--- config.mk ---
export PLATFORM = asap7
export DESIGN_NAME = cache_fill_fsm
export DESIGN_NICKNAME = d
export VERILOG_FILES = /design/src/rtl/cache_fill_fsm.sv
export SDC_FILE = /design/constraint.sdc
export NUM_CORES = 1
export LEC_CHECK = 0
export BUFFER_PORTS_ARGS = -buffer_cell BUFx2_ASAP7_75t_R
export CORE_MARGIN = 2.5
export CORE_UTILIZATION = 45
export CORNER = TC
export DETAILED_ROUTE_END_ITERATION = 10
export MAX_ROUTING_LAYER = M5
export PLACE_DENSITY = 0.78
export SLEW_MARGIN = 10
export SYNTH_ARGS = -nofsm -noshare
export SYNTH_HDL_FRONTEND = slang
export SYNTH_SLANG_ARGS = --single-unit
export TNS_END_PERCENT = 50
--- constraint.sdc ---
# times in ps, capacitances in fF
create_clock -name clk -period 480 [get_ports clk]
set_input_delay 48 -clock clk [delete_from_list [all_inputs] [get_ports clk]]
set_output_delay 48 -clock clk [all_outputs]
set_load 5 [all_outputs]
--- src/rtl/cache_fill_fsm.sv ---
// cache_fill_fsm: on a cache miss, fetches one 16-byte block as WORDS
// pipelined 16-bit reads, steers each returned word into the cache data
// array, and writes the tag together with the final data word.
module cache_fill_fsm #(
    parameter int ADDR_W = 16,
    parameter int WORDS  = 8,
    parameter int IDX_W  = 3
) (
    input  logic              clk,
    input  logic              rst_n,
    input  logic              miss_detected,
    input  logic [ADDR_W-1:0] miss_address,
    input  logic              memory_data_valid,
    input  logic [15:0]       memory_data,
    output logic              fsm_busy,
    output logic              mem_en,
    output logic [ADDR_W-1:0] memory_address,
    output logic              write_data_array,
    output logic [ADDR_W-1:0] fill_address,
    output logic [IDX_W-1:0]  data_word_idx,
    output logic              write_tag_array
);

    // Counters need one extra bit so that "all WORDS requests issued" is representable.
    localparam int CNT_W = IDX_W + 1;
    localparam logic [CNT_W-1:0] WORDS_C = CNT_W'(WORDS);
    localparam logic [CNT_W-1:0] LAST_C  = CNT_W'(WORDS - 1);

    typedef enum logic {
        IDLE = 1'b0,
        FILL = 1'b1
    } state_t;

    state_t            state, state_nxt;
    logic [ADDR_W-1:0] base, base_nxt;
    logic [CNT_W-1:0]  req_cnt, req_nxt;
    logic [CNT_W-1:0]  ret_cnt, ret_nxt;

    // The returned word goes straight to the data array outside this block,
    // and the block offset bits of the miss address are discarded by the
    // alignment; both are kept only so the port list matches the wiring.
    logic unused_bits;
    assign unused_bits = ^{memory_data, miss_address[CNT_W-1:0]};

    // State and counter registers; reset returns to IDLE with everything cleared.
    always_ff @(posedge clk or negedge rst_n) begin
        if (!rst_n) begin
            state   <= IDLE;
            base    <= '0;
            req_cnt <= '0;
            ret_cnt <= '0;
        end else begin
            state   <= state_nxt;
            base    <= base_nxt;
            req_cnt <= req_nxt;
            ret_cnt <= ret_nxt;
        end
    end

    // Next-state, counter updates and all outputs; every output is 0 in IDLE.
    always_comb begin
        state_nxt        = state;
        base_nxt         = base;
        req_nxt          = req_cnt;
        ret_nxt          = ret_cnt;
        fsm_busy         = 1'b0;
        mem_en           = 1'b0;
        memory_address   = '0;
        write_data_array = 1'b0;
        fill_address     = '0;
        data_word_idx    = '0;
        write_tag_array  = 1'b0;

        case (state)
            IDLE: begin
                // Stray memory returns while idle are ignored: nothing here looks at them.
                if (miss_detected) begin
                    state_nxt = FILL;
                    base_nxt  = {miss_address[ADDR_W-1:CNT_W], {CNT_W{1'b0}}};
                    req_nxt   = '0;
                    ret_nxt   = '0;
                end
            end

            FILL: begin
                fsm_busy = 1'b1;

                // Request side: one read per cycle until all WORDS are issued.
                // The address is driven only alongside mem_en, so the
                // past-the-end offset never appears on the bus.
                if (req_cnt < WORDS_C) begin
                    mem_en         = 1'b1;
                    memory_address = base + ADDR_W'({req_cnt, 1'b0});
                    req_nxt        = req_cnt + 1'b1;
                end

                // Return side: words arrive in request order, possibly with gaps.
                write_data_array = memory_data_valid;
                fill_address     = base + ADDR_W'({ret_cnt, 1'b0});
                data_word_idx    = ret_cnt[IDX_W-1:0];
                if (memory_data_valid) begin
                    ret_nxt = ret_cnt + 1'b1;
                    if (ret_cnt == LAST_C) begin
                        write_tag_array = 1'b1;
                        state_nxt       = IDLE;
                    end
                end
            end

            default: state_nxt = IDLE;
        endcase
    end

endmodule
--- asap7_excerpts/config.mk ---
# Excerpt of asap7/config.mk
# A value set with ?= is a default, which the design's own settings replace.
export DONT_USE_CELLS          = *x1p*_ASAP7* *xp*_ASAP7*
export DONT_USE_CELLS          += SDF* ICG*
export IO_PLACER_H             ?= M4
export IO_PLACER_V             ?= M5
export MIN_ROUTING_LAYER       ?= M2
export MIN_CLK_ROUTING_LAYER   ?= M4
export MAX_ROUTING_LAYER       ?= M7
--- asap7_excerpts/tech.lef ---
# Excerpt of asap7/lef/asap7_tech_1x_201209.lef
LAYER M1
  TYPE ROUTING ;
  DIRECTION VERTICAL ;
  PITCH 0.036 ;
  WIDTH 0.018 ;
END M1
LAYER M2
  TYPE ROUTING ;
  DIRECTION HORIZONTAL ;
  WIDTH 0.018 ;
  PITCH 0.045 0.036 ;
END M2
LAYER M3
  TYPE ROUTING ;
  DIRECTION VERTICAL ;
  PITCH 0.036 ;
  WIDTH 0.018 ;
END M3
LAYER M4
  TYPE ROUTING ;
  DIRECTION HORIZONTAL ;
  PITCH 0.048 ;
  WIDTH 0.024 ;
END M4
LAYER M5
  TYPE ROUTING ;
  DIRECTION VERTICAL ;
  PITCH 0.048 ;
  WIDTH 0.024 ;
END M5
LAYER M6
  TYPE ROUTING ;
  DIRECTION HORIZONTAL ;
  PITCH 0.064 ;
  WIDTH 0.032 ;
END M6
LAYER M7
  TYPE ROUTING ;
  DIRECTION VERTICAL ;
  PITCH 0.064 ;
  WIDTH 0.032 ;
  TYPE ROUTING ;
  DIRECTION VERTICAL ;
END M7
# Excerpt of asap7/lef/asap7sc7p5t_28_R_1x_220121a.lef
SITE asap7sc7p5t
  CLASS CORE ;
  SIZE 0.054 BY 0.270 ;
END asap7sc7p5t
--- asap7_excerpts/setRC.tcl ---
# Excerpt of asap7/setRC.tcl
# Resistance in kohm and capacitance in fF, per um of wire. Final timing uses extracted values instead.
set_layer_rc -layer M2 -resistance 4.62311E-02 -capacitance 1.84542E-01
set_layer_rc -layer M3 -resistance 3.63251E-02 -capacitance 1.53955E-01
set_layer_rc -layer M4 -resistance 2.03083E-02 -capacitance 1.89434E-01
set_layer_rc -layer M5 -resistance 1.93005E-02 -capacitance 1.71593E-01
set_layer_rc -layer M6 -resistance 1.18619E-02 -capacitance 1.76146E-01
set_layer_rc -layer M7 -resistance 1.25311E-02 -capacitance 1.47030E-01
set_wire_rc -signal -resistance 3.23151E-02 -capacitance 1.73323E-01
set_wire_rc -clock -resistance 5.13971E-02 -capacitance 1.44549E-01
--- asap7_excerpts/cells.lib ---
/* Parts of the Liberty data used for synthesis and timing (excerpt, values as in the source). It
   holds, for a selection of cell families, the type with the most instances after synthesis (run
   1). It also covers part of the worst setup path after synthesis (run 1). Delay tables are given
   for some arcs of that path, cut to the rows and columns near its slews and loads. Of an arc's
   conditions, only those that set its delay on the path are kept. All files have the units and
   conditions of the first. Everything else is left out. */
/* asap7/lib/NLDM/asap7sc7p5t_INVBUF_RVT_TT_nldm_220122.lib.gz */
library (asap7sc7p5t_INVBUF_RVT_TT_nldm_211120) {
  delay_model : table_lookup;
  capacitive_load_unit (1,ff);
  leakage_power_unit : "1pW";
  time_unit : "1ps";
  voltage_unit : "1V";
  nom_temperature : 25;
  nom_voltage : 0.7;
  operating_conditions (PVT_0P7V_25C) {
    process : 1;
    temperature : 25;
    voltage : 0.7;
  }
  lu_table_template (delay_template_7x7_x1) {
    variable_1 : input_net_transition;
    variable_2 : total_output_net_capacitance;
  }
  cell (BUFx6f_ASAP7_75t_R) {
    area : 0.1458;
    pin (Y) {
      direction : output;
      function : "A";
      timing () {
        related_pin : "A";
        timing_sense : positive_unate;
        timing_type : combinational;
        cell_fall (delay_template_7x7_x1) {
          index_1 ("10, 20, 40");
          index_2 ("5.76, 11.52, 23.04");
          values ( \
            "19.9362, 23.7036, 30.4251", \
            "23.4789, 27.2467, 33.9522", \
            "29.6023, 33.501, 40.2615" \
          );
        }
      }
    }
    pin (A) {
      direction : input;
      capacitance : 1.20287;
      rise_capacitance : 1.20169;
      fall_capacitance : 1.20287;
    }
  }
}
/* asap7/lib/NLDM/asap7sc7p5t_SEQ_RVT_TT_nldm_220123.lib */
library (asap7sc7p5t_SEQ_RVT_TT_nldm_220123) {
  lu_table_template (delay_template_7x7) {
    variable_1 : input_net_transition;
    variable_2 : total_output_net_capacitance;
  }
  cell (DFFASRHQNx1_ASAP7_75t_R) {
    area : 0.37908;
    leakage_power () {
      value : 288.555;
    }
    pin (QN) {
      direction : output;
      function : "IQN";
      timing () {
        related_pin : "CLK";
        timing_sense : non_unate;
        timing_type : rising_edge;
        cell_fall (delay_template_7x7) {
          index_1 ("5, 10");
          index_2 ("2.88, 5.76, 11.52");
          values ( \
            "67.2161, 80.6453, 102.26", \
            "68.9454, 82.3745, 103.994" \
          );
        }
      }
    }
    pin (CLK) {
      direction : input;
      capacitance : 0.462899;
      rise_capacitance : 0.462899;
      fall_capacitance : 0.461096;
    }
    pin (D) {
      direction : input;
      capacitance : 0.561679;
      rise_capacitance : 0.561679;
      fall_capacitance : 0.558755;
    }
    pin (RESETN) {
      direction : input;
      capacitance : 0.73979;
      rise_capacitance : 0.73979;
      fall_capacitance : 0.737324;
    }
    pin (SETN) {
      direction : input;
      capacitance : 1.07945;
      rise_capacitance : 1.07724;
      fall_capacitance : 1.07945;
    }
    ff (IQN,IQNN) {
      clear : "!SETN";
      clocked_on : "CLK";
      next_state : "!D";
      preset : "!RESETN";
    }
  }
}
/* asap7/lib/NLDM/asap7sc7p5t_SIMPLE_RVT_TT_nldm_211120.lib.gz */
library (asap7sc7p5t_SIMPLE_RVT_TT_nldm_211120) {
  lu_table_template (delay_template_7x7_x1) {
    variable_1 : input_net_transition;
    variable_2 : total_output_net_capacitance;
  }
  cell (AND2x4_ASAP7_75t_R) {
    area : 0.1458;
    pin (Y) {
      direction : output;
      function : "(A * B)";
      timing () {
        related_pin : "B";
        timing_sense : positive_unate;
        timing_type : combinational;
        cell_rise (delay_template_7x7_x1) {
          index_1 ("10, 20");
          index_2 ("2.88, 5.76, 11.52");
          values ( \
            "20.1789, 23.7591, 30.0405", \
            "23.3771, 26.9482, 33.2286" \
          );
        }
      }
    }
    pin (A) {
      direction : input;
      capacitance : 1.02282;
      rise_capacitance : 1.02282;
      fall_capacitance : 1.00014;
    }
    pin (B) {
      direction : input;
      capacitance : 0.986417;
      rise_capacitance : 0.98545;
      fall_capacitance : 0.986417;
    }
  }
  cell (NAND2x1_ASAP7_75t_R) {
    area : 0.08748;
    leakage_power () {
      value : 91.2355;
    }
    pin (Y) {
      direction : output;
      function : "(!A) + (!B)";
    }
    pin (A) {
      direction : input;
      capacitance : 0.990183;
      rise_capacitance : 0.990183;
      fall_capacitance : 0.953971;
    }
    pin (B) {
      direction : input;
      capacitance : 0.990331;
      rise_capacitance : 0.988843;
      fall_capacitance : 0.990331;
    }
  }
  cell (NOR2x1_ASAP7_75t_R) {
    area : 0.08748;
    leakage_power () {
      value : 82.0628;
    }
    pin (Y) {
      direction : output;
      function : "(!A * !B)";
    }
    pin (A) {
      direction : input;
      capacitance : 1.00136;
      rise_capacitance : 0.963743;
      fall_capacitance : 1.00136;
    }
    pin (B) {
      direction : input;
      capacitance : 1.01718;
      rise_capacitance : 1.01718;
      fall_capacitance : 1.01471;
    }
  }
  cell (OR4x1_ASAP7_75t_R) {
    area : 0.10206;
    pin (Y) {
      direction : output;
      function : "(A) + (B) + (C) + (D)";
      timing () {
        related_pin : "B";
        timing_sense : positive_unate;
        timing_type : combinational;
        cell_fall (delay_template_7x7_x1) {
          index_1 ("40, 80, 160");
          index_2 ("0.72, 1.44, 2.88");
          values ( \
            "42.1769, 46.2311, 52.866", \
            "49.3899, 53.6617, 60.4896", \
            "60.6361, 65.0833, 72.185" \
          );
        }
      }
    }
    pin (A) {
      direction : input;
      capacitance : 0.596175;
      rise_capacitance : 0.596175;
      fall_capacitance : 0.592498;
    }
    pin (B) {
      direction : input;
      capacitance : 0.551855;
      rise_capacitance : 0.541074;
      fall_capacitance : 0.551855;
    }
    pin (C) {
      direction : input;
      capacitance : 0.547777;
      rise_capacitance : 0.537029;
      fall_capacitance : 0.547777;
    }
    pin (D) {
      direction : input;
      capacitance : 0.567232;
      rise_capacitance : 0.554792;
      fall_capacitance : 0.567232;
    }
  }
  cell (OR4x2_ASAP7_75t_R) {
    area : 0.11664;
    pin (Y) {
      direction : output;
      function : "(A) + (B) + (C) + (D)";
      timing () {
        related_pin : "C";
        timing_sense : positive_unate;
        timing_type : combinational;
        cell_fall (delay_template_7x7_x1) {
          index_1 ("10, 20");
          index_2 ("2.88, 5.76");
          values ( \
            "50.5605, 57.9563", \
            "52.5477, 59.9689" \
          );
        }
      }
    }
    pin (A) {
      direction : input;
      capacitance : 0.594252;
      rise_capacitance : 0.594252;
      fall_capacitance : 0.593237;
    }
    pin (B) {
      direction : input;
      capacitance : 0.551577;
      rise_capacitance : 0.539858;
      fall_capacitance : 0.551577;
    }
    pin (C) {
      direction : input;
      capacitance : 0.548324;
      rise_capacitance : 0.536945;
      fall_capacitance : 0.548324;
    }
    pin (D) {
      direction : input;
      capacitance : 0.565738;
      rise_capacitance : 0.553435;
      fall_capacitance : 0.565738;
    }
  }
  cell (XOR2x2_ASAP7_75t_R) {
    area : 0.16038;
    pin (Y) {
      direction : output;
      function : "(A * !B) + (!A * B)";
      timing () {
        related_pin : "B";
        timing_sense : negative_unate;
        timing_type : combinational;
        when : "A";
        cell_rise (delay_template_7x7_x1) {
          index_1 ("10, 20, 40");
          index_2 ("1.44, 2.88");
          values ( \
            "34.2749, 38.0655", \
            "37.7394, 41.5295", \
            "43.6157, 47.4716" \
          );
        }
      }
    }
    pin (A) {
      direction : input;
      capacitance : 0.920837;
      rise_capacitance : 0.839147;
      fall_capacitance : 0.920837;
    }
    pin (B) {
      direction : input;
      capacitance : 0.972031;
      rise_capacitance : 0.972031;
      fall_capacitance : 0.964337;
    }
  }
}
# Use of the excerpt's cells after synthesis (run 1)
# synth_cell_usage
cell,n,total_area_um2
DFFASRHQNx1,21,7.961
NAND2x1,20,1.750
NOR2x1,16,1.400
XOR2x2,3,0.481
OR4x1,3,0.306
BUFx6f,2,0.292
OR4x2,2,0.233
AND2x4,1,0.146
types not in the excerpt (16),85,7.305
all cells,153,19.873

# Cell delays on the worst setup path before layout (run 1)
# Ideal clock, no wire load.
# synth_path_start
kind,reg-to-output
launch_clk_at_ps,0.0
# synth_arcs
cell,arc,edge_in_out,input_transition_ps,load_cap_fF,arc_delay_ps
DFFASRHQNx1,CLK to QN,rise to fall,0.0,4.31,72.2
OR4x1,B to Y,fall to fall,47.2,1.20,46.2
BUFx6f,A to Y,fall to fall,18.0,5.86,22.8
OR4x2,C to Y,fall to fall,11.5,4.60,55.3
XOR2x2,B to Y,fall to rise,28.8,0.99,39.1
AND2x4,B to Y,rise to rise,11.5,5.00,23.3
# synth_path_end
arrival_time_ps,258.9
required_ps,432.0
path_slack_ps,173.1

==> results.py, run 1 <==
metrics = {
    "worst_hold_path": {
        "hold_path_class": "in2async",
    },
    "clocking": {
        "cts_sinks": 21,
        "cts_buffer_depth": 2,
        "insertion_delay_ps": 48,
        "root_buffer": "BUFx2",
        "cts_buffers": 3,
        "htreeDepth": 1,
        "cts_tree": "built",
        "hold_buffers": 0,
        "cts_setup_buffers": 0,
        "clk_pin_slew_ps": 38,
        "post_cts_resized": 0,
    },
    "placement": {
        "dp.cells": 258,
        "dp_hpwl_um": 380,
        "gp_routability_congestion": 0.517,
        "io_buffer_count": 52,
    },
    "drt": {
        "drt_iter0_drc": 55,
        "vias_per_cell": 5.70,
        "wl_m4_um": 50,
        "vias": 1493,
        "wl_m2_um": 159,
        "first_pass_iters": 2,
        "m3_length_um": 215,
        "ant_nets": 0,
        "wl_per_cell_um": 1.79,
        "wl_um": 470,
        "drc": 0,
    },
    "worst_setup_path": {
        "rr_startpoint": "state$_DFF_PN0_",
        "cp_max_fo": 9,
        "critical_path_class": "reg2out",
        "startpoint": "base[4]$_DFFE_PN0P_",
        "ff2ff_setup_slack_ps": 187,
        "slowest_delay_ps": 90,
        "worstPathCellList": "OR4x1 -> OR4x2 -> XOR2x2 -> AND2x4 -> BUFx2",
        "crit_slowest_cell": "DFFASRHQNx1",
        "arrival_ps": 361,
        "endpoint_kind": "output port",
        "worstPathRequired_ps": 432,
        "start_kind": "flop",
    },
    "sta": {
        "setup_viol": 0,
        "timing.hold.ws_ps": 4.87,
        "final_max_slew_viol_count": 0,
        "tightest_slew_ps": 168,
        "hold_violations": 0,
        "fmax_ghz": 2.45,
        "rsz0062_at_grt": "false",
        "min_period_ps": 409,
        "skew_ps": 4.54,
        "slew_headroom_pct": 47.3,
        "finalCritPeriodShare_pct": 85.1,
        "timing.setup.tns_ps": 0,
    },
    "yosys": {
        "synthCells": 153,
        "syn_avg_cell_area_um2": 0.130,
        "synth.top_cell.area_share_pct": 40.1,
        "synth_area_um2": 19.9,
        "ys_seq_elements": 21,
        "synth_area_leaders": "DFFASRHQNx1, NAND2x1, OA21x2",
        "ys_seq_area_share_pct": 40.1,
        "synth_area_leader_cell": "DFFASRHQNx1",
        "ys_warn_count": 1,
        "synth_cell_types": 24,
    },
    "global_route": {
        "grt_pass1_vias": 1373,
        "grt_pass1_wl_um": 715,
        "overflow": 0,
        "grt_util_all_layers_pct": 5.38,
        "grt_max_degree": 22,
    },
    "finish": {
        "drive_above_1_share_pct": 41.7,
        "area_delta_synth_final_pct": 26.8,
        "antenna_cells": 0,
        "final_common_cell": "BUFx2",
        "nNetsFinal": 253,
        "mostFrequentLayoutCells": "BUFx2, DFFASRHQNx1, TIEHIx1",
        "instances_no_fill": 262,
    },
    "floorplan": {
        "die_w_um": 11.6,
        "dieArea_um2": 136,
        "die_h_um": 11.6,
        "start_util_pct": 48.6,
        "rows": 23,
        "ios": 75,
        "coreArea_um2": 40.9,
    },
    "pwr": {
        "p_leak_uw": 0.0172,
        "powerDensity_nw_per_um2": 20000,
        "finalPower_uw": 503,
        "ir_worst_vdd_v": 0.00539,
    },
    "outcome": {
        "status": "finished, final reports clean",
    },
    "run": {
        "cap_violations": 0,
    },
}
[logic make-up (layout without fill, tap and decap cells)]
family / after synthesis / in the layout / share of synthesized area, %
AOI/OAI and AO/OA: 31 / 31 / 16.2
xor gates and xnor gates: 3 / 3 / 2.42
buffers and inverters: 26 / 68 / 8.80
DFF: 21 / 21 / 40.1
other: 2 / 23 / 0.440
and+or+nand+nor: 70 / 70 / 32.1
[worst paths after layout]
kind                                     endpoint  cells past startpoint
hold reg to reg            req_cnt[3]$_DFFE_PN0P_                      2
min in group clk             base[13]$_DFFE_PN0P_                      2
setup reg to reg           ret_cnt[3]$_DFFE_PN0P_                      4
hold / removal               base[12]$_DFFE_PN0P_                      1
setup / recovery                 fill_address[13]                      5
max in group asynchronous  req_cnt[1]$_DFFE_PN0P_                      1
[where the power goes]
group	total, uW	internal, uW	switching (uW)	leakage, uW
logic	336	143	193	0.0128
registers	135	91.0	44.5	0.00389
clock network	31.3	15.2	16.1	0.000512
total	503	249	254	0.0172
[metrics by stage]
stage	worst slack (ps)	area, um^2	util (%)
finish	71.5	25.2	61.6
global route	58.8	25.2	61.6
CTS	68.4	25.2	61.6
detailed placement	129	24.8	60.6
global placement	130	24.8	60.6
floorplan	173	20.8	-
[routing by layer]
layer	up-vias	share of wire [%]	GRT usage [%]
M4	41	11	2.44
M7	-	0	-
M2	775	34	7.43
M3	77	46	7.96
M1	600	-	-
M6	0	0	-
M5	0	9.6	2.55
[cell type report]
| cell class | count | area, um^2 |
|---|---|---|
| Fill cell | 273 | 15.7 |
| Timing Repair Buffer | 54 | 3.97 |
| Tie cell | 23 | 1.01 |
| Tap cell | 46 | 1.34 |
| Multi-Input combinational cell | 104 | 10.1 |
| Clock buffer | 4 | 0.423 |
| Sequential cell | 21 | 7.96 |
| Inverter | 10 | 0.437 |
[state kept, by name (all words and copies together) (netlist names)]
register and cells:
state 1, base 12, req_cnt 4, ret_cnt 4
[critical path, delay by kind of cell, from the launching register on]
kind	cells	cell delay (ps)
xor gates and xnor gates	1	40
and+or+nand+nor	3	154
buffers and inverters	1	26
DFF	1	90
[synthesized netlist by cell type (all sizes together)]
library cell and n:
AND2 5, AND3 14, OR3 6, TIELO 1
OR2 3, OAI21 4, NOR2 16, NAND2 20
TIEHI 1, DFFASRHQN 21, OR4 5, XOR2 3
BUF 16, OA211 3, AO21 6, NOR3 1
OA21 15, AOI21 2, INV 10, AO32 1
(Power assumes the default switching activity.)
==> inputs of run 2 (changes only) <==
REMOVE_ABC_BUFFERS = 1   (was not set)
==> run 2 against run 1 <==
Clock power fell by 25%. First-iteration DRC count rose by 22%. Maximum frequency rose by 0.50%. Global-route usage barely moved. Sequential share of layout area rose by 0.17 points. Die area did not move. Register-to-register slack got worse by 5 ps. Non-clock buffer count did not move. Highest routed layer unchanged.
==> results.py, run 2 (synthesis results as in run 1) <==
metrics = {
    "global_route": {
        "grt_pass1_vias": 1399,
        "grt_util_all_layers_pct": 5.34,
        "overflow": 0,
        "grt_max_degree": 22,
        "grt_pass1_wl_um": 710,
    },
    "clocking": {
        "post_cts_resized": 0,
        "cts_buffers": 3,
        "cts_sinks": 21,
        "hold_buffers": 0,
        "htreeDepth": 1,
        "root_buffer": "BUFx2",
        "cts_buffer_depth": 2,
        "cts_setup_buffers": 0,
        "cts_tree": "built",
        "clk_pin_slew_ps": 33,
        "insertion_delay_ps": 46,
    },
    "worst_setup_path": {
        "worstPathRequired_ps": 432,
        "worstPathCellList": "OR4x1 -> OR4x2 -> XOR2x2 -> AND2x4 -> BUFx2",
        "path_buf_inv": 1,
        "critical_path_class": "reg2out",
        "arrival_ps": 359,
        "endpoint_kind": "output port",
        "start_kind": "flop",
        "crit_slowest_cell": "DFFASRHQNx1",
        "slowest_delay_ps": 89,
        "cp_top_family": "simple AND/OR/NAND/NOR gates",
        "startpoint": "base[4]$_DFFE_PN0P_",
        "cp_max_fo": 9,
        "rr_startpoint": "state$_DFF_PN0_",
    },
    "floorplan": {
        "coreArea_um2": 40.9,
        "rows": 23,
        "start_util_pct": 48.6,
        "die_h_um": 11.6,
        "die_w_um": 11.6,
        "dieArea_um2": 136,
        "ios": 75,
    },
    "finish": {
        "multi_input_area_um2": 10.1,
        "largest_reg_flops": 12,
        "nNetsFinal": 253,
        "top_register": "base",
        "instances_no_fill": 262,
        "regArea_um2": 7.96,
        "final_common_cell": "BUFx2",
        "drive_above_1_share_pct": 41.7,
        "mostFrequentLayoutCells": "BUFx2, DFFASRHQNx1, TIEHIx1",
        "antenna_cells": 0,
        "fillers": 240,
        "area_delta_synth_final_pct": 26.2,
        "reg_top3": "base (12), req_cnt (4), ret_cnt (4)",
    },
    "sta": {
        "tightest_slew_ps": 166,
        "setup_viol": 0,
        "skew_ps": 3.84,
        "final_max_slew_viol_count": 0,
        "fmax_ghz": 2.46,
        "timing.setup.tns_ps": 0,
        "finalCritPeriodShare_pct": 84.7,
        "hold_violations": 0,
        "min_period_ps": 406,
        "slew_headroom_pct": 48.0,
        "rsz0062_at_grt": "false",
    },
    "drt": {
        "vias": 1487,
        "wl_per_cell_um": 1.71,
        "drt_iter0_drc": 67,
        "wl_um": 447,
        "vias_per_cell": 5.68,
        "first_pass_iters": 4,
        "drc": 0,
        "ant_nets": 0,
    },
    "placement": {
        "gp_routability_congestion": 0.540,
        "dp_hpwl_um": 367,
        "dp.cells": 258,
        "io_buffer_count": 52,
    },
    "run": {
        "cap_violations": 0,
    },
    "outcome": {
        "status": "finished, final reports clean",
    },
    "pwr": {
        "p_leak_uw": 0.0170,
        "ir_worst_vdd_v": 0.00511,
        "powerDensity_nw_per_um2": 19800,
    },
    "worst_hold_path": {
        "hold_path_class": "in2async",
    },
}
[run 2: cell count changes in the layout (fill, tap and decap cells not counted)]
cell	delta
BUFx10	-1
BUFx2	+1
[run 2: worst paths after layout]
check | endpoint | slack, ps | depth (start not counted)
max in group asynchronous | base[6]$_DFFE_PN0P_ | 450 | 1
hold reg to reg | req_cnt[3]$_DFFE_PN0P_ | 70 | 2
min in group clk | base[13]$_DFFE_PN0P_ | 17 | 2
hold / removal | ret_cnt[1]$_DFFE_PN0P_ | 7 | 1
setup / recovery | fill_address[13] | 74 | 5
setup reg to reg | base[9]$_DFFE_PN0P_ | 182 | 3
[run 2: report_power, final]
group	internal, uW	switching, uW	total (uW)
sequential	91.1	44.2	135
combinational	143	195	338
clock	8.53	14.9	23.4
total	243	254	497
[run 2: layout make-up]
class | instances | share of cell area (%)
Timing Repair Buffer | 54 | 15.8
Clock buffer | 4 | 1.16
Inverter | 10 | 1.74
Tap cell | 46 | 5.35
Multi-Input combinational cell | 104 | 40.2
Tie cell | 23 | 4.01
Sequential cell | 21 | 31.7
[run 2: per-layer routing]
metal | global-route usage [%] | wire length, um | part of all wire [%] | vias to the layer above
M6 | - | 0 | 0 | 0
M2 | 7.81 | 147 | 33 | 760
M7 | - | 0 | 0 | -
M1 | - | - | - | 600
M3 | 7.06 | 190 | 43 | 90
M4 | 2.97 | 67 | 15 | 37
M5 | 2.58 | 42 | 9.4 | 0
[run 2: through the flow]
step                      power [uW]  util (%)  area [um^2]  setup WS (ps)  hold WS, ps
after floorplan                  388         -         19.5           96.3         26.8
after global placement           478      60.6         24.8            130         64.8
after detailed placement         480      60.6         24.8            131         64.7
after CTS                        502      61.3         25.1           72.4         7.59
after global routing             518      61.3         25.1           63.1         7.60
final                            497      61.3         25.1           73.5         6.71
[run 2: worst register-to-register path: stages (launching register included)]
cell and delay, ps:
DFFASRHQNx1 99, NAND2x1 97, BUFx3 59, OA21x2 30
==> inputs of run 3 (changes only) <==
CORE_UTILIZATION = 43   (was 45)
clock period = 370 ps   (was 480 ps; I/O delays follow)
==> run 3 against run 2 <==
Clock power up 35%. Global-route usage increased by 0.096 points. Die area rose by 2.6%. Sequential cell count is the same. Hold slack worse by 2.7 ps. Largest power group unchanged.
==> results.py, run 3 (synthesis results as in run 1) <==
metrics = {
    "drt": {
        "vias_per_cell": 5.87,
        "wl_um": 488,
        "vias": 1625,
        "wl_per_cell_um": 1.76,
        "ant_nets": 0,
        "drt_iter0_drc": 20,
        "drc": 0,
        "first_pass_iters": 2,
    },
    "clocking": {
        "cts_tree": "built",
        "insertion_delay_ps": 48,
        "clk_pin_slew_ps": 37,
        "root_buffer": "BUFx2",
        "post_cts_resized": 0,
        "cts_buffer_depth": 2,
        "cts_buffers": 3,
        "cts_sinks": 21,
        "htreeDepth": 1,
    },
    "finish": {
        "final_common_cell": "BUFx2",
        "antenna_cells": 0,
        "drive_above_1_share_pct": 45.0,
        "top_register": "base",
        "reg_top3": "base (12), req_cnt (4), ret_cnt (4)",
        "largest_reg_flops": 12,
        "mostFrequentLayoutCells": "BUFx2, DFFASRHQNx1, TIEHIx1",
        "area_delta_synth_final_pct": 32.1,
        "nNetsFinal": 266,
        "fillers": 254,
        "instances_no_fill": 277,
    },
    "pwr": {
        "ir_worst_vdd_v": 0.00367,
        "p_leak_uw": 0.0185,
        "p_sw_uw": 338,
        "p_seq_share_pct": 23.8,
        "clockPowerShare_pct": 4.7,
        "internal-power_uw": 337,
        "comb_power_share_pct": 71.6,
        "powerDensity_nw_per_um2": 25700,
        "sw_frac_of_total_pct": 50.1,
    },
    "worst_hold_path": {
        "min_to": "base[5]$_DFFE_PN0P_",
        "min_path_cells": 2,
        "hold_path_class": "in2reg",
        "hp-start": "miss_address[5]",
    },
    "sta": {
        "setup_viol": 0,
        "skew_ps": 4.30,
        "final_max_slew_viol_count": 0,
        "hold_violations": 0,
        "min_period_ps": 360,
        "fmax_ghz": 2.78,
        "tightest_slew_ps": 157,
        "timing.hold.ws_ps": 4.00,
        "slew_headroom_pct": 50.9,
        "rsz0062_at_grt": "false",
        "finalCritPeriodShare_pct": 97.2,
    },
    "floorplan": {
        "ios": 75,
        "die_h_um": 11.8,
        "die_w_um": 11.8,
        "start_util_pct": 45.4,
        "rows": 24,
        "dieArea_um2": 139,
        "coreArea_um2": 43.7,
    },
    "worst_setup_path": {
        "worstPathCellList": "OR4x1 -> BUFx3 -> OR4x2 -> NAND2x1 -> OA211x2 -> BUFx2",
        "ff2ff_setup_slack_ps": 67,
        "worstPathRequired_ps": 333,
        "endpoint_kind": "output port",
        "r2r_cells": 3,
        "reg2reg_to": "base[6]$_DFFE_PN0P_",
        "crit_slowest_cell": "DFFASRHQNx1",
        "cp_max_fo": 7,
        "arrival_ps": 323,
        "start_kind": "flop",
        "startpoint": "ret_cnt[3]$_DFFE_PN0P_",
        "rr_startpoint": "state$_DFF_PN0_",
        "slowest_delay_ps": 79,
        "critical_path_class": "reg2out",
    },
    "placement": {
        "io_buffer_count": 52,
        "dp.cells": 265,
        "gp_routability_congestion": 0.532,
        "dp_hpwl_um": 389,
    },
    "global_route": {
        "overflow": 0,
        "grt_pass1_vias": 1481,
        "grt_max_degree": 22,
        "grt_pass1_wl_um": 730,
        "top_usage_layer": "M3",
        "grt_use_m2_pct": 6.96,
        "grt_util_all_layers_pct": 5.44,
        "grtUsagem3_pct": 8.91,
        "grt_util_m4_pct": 2.20,
    },
    "outcome": {
        "status": "finished, final reports clean",
    },
    "run": {
        "cap_violations": 0,
    },
}
## run 3: final cells by class
| type | count | area [um^2] | share of cell area, % |
|---|---|---|---|
| tie | 23 | 1.01 | 3.83 |
| timing repair buffer | 67 | 5.09 | 19.4 |
| tap | 48 | 1.40 | 5.33 |
| clock buffer | 4 | 0.292 | 1.11 |
| sequential | 21 | 7.96 | 30.3 |
| multi-input combinational | 104 | 10.1 | 38.4 |
| inverter | 10 | 0.437 | 1.67 |
## run 3: through the flow
step           instance area [um^2]  setup slack (ps)  util [%]  power, uW  setup TNS (ps)
2_1_floorplan                  19.5             -7.05         -        503           -27.2
3_3_place_gp                   25.3              58.3      57.8        631               0
3_5_place_dp                   25.3              56.3      57.8        634               0
4_1_cts                        25.8             0.112      59.0        670               0
5_1_grt                        26.3              2.05      60.0        700               0
6_report                       26.3              10.4      60.0        674               0
## run 3: power groups by stage
stage / Sequential [uW] / Combinational (uW) / Clock [uW]
after global placement: 169 / 462 / 0
after CTS: 163 / 475 / 32.3
after detailed placement: 170 / 465 / 0
after global routing: 163 / 504 / 33.8
final: 160 / 483 / 31.6
after floorplan: 171 / 332 / 0
## run 3: worst max path at each step
stage                                  end  slack, ps  cells after the start
floorplan           req_cnt[0]$_DFFE_PN0P_         -7                      4
global placement          fill_address[13]         58                      5
detailed placement        fill_address[13]         56                      5
CTS                       fill_address[13]        0.1                      5
global route              fill_address[10]          2                      6
finish                    fill_address[10]         10                      6
## run 3: worst max-delay path, delay by kind of cell, from the launching register on
kind	cells	cell delay (ps)
and+or+nand+nor	3	111
DFF	1	79
buffers and inverters	2	56
AOI/OAI and AO/OA	1	26
## run 3: layer usage
layer / routed length [um] / part of all wire (%)
M4: 50 / 10
M3: 250 / 51
M2: 143 / 29
M5: 42 / 8.6
M6: 0 / 0
M7: 0 / 0
## run 3: what timing repair did
action,4_1_cts,5_1_grt
setup buffers,2,5
hold endpoints to repair,21,0
pin swaps,1,0
endpoints found under the setup margin,2,3
cloned,0,0
hold buffers,1,0
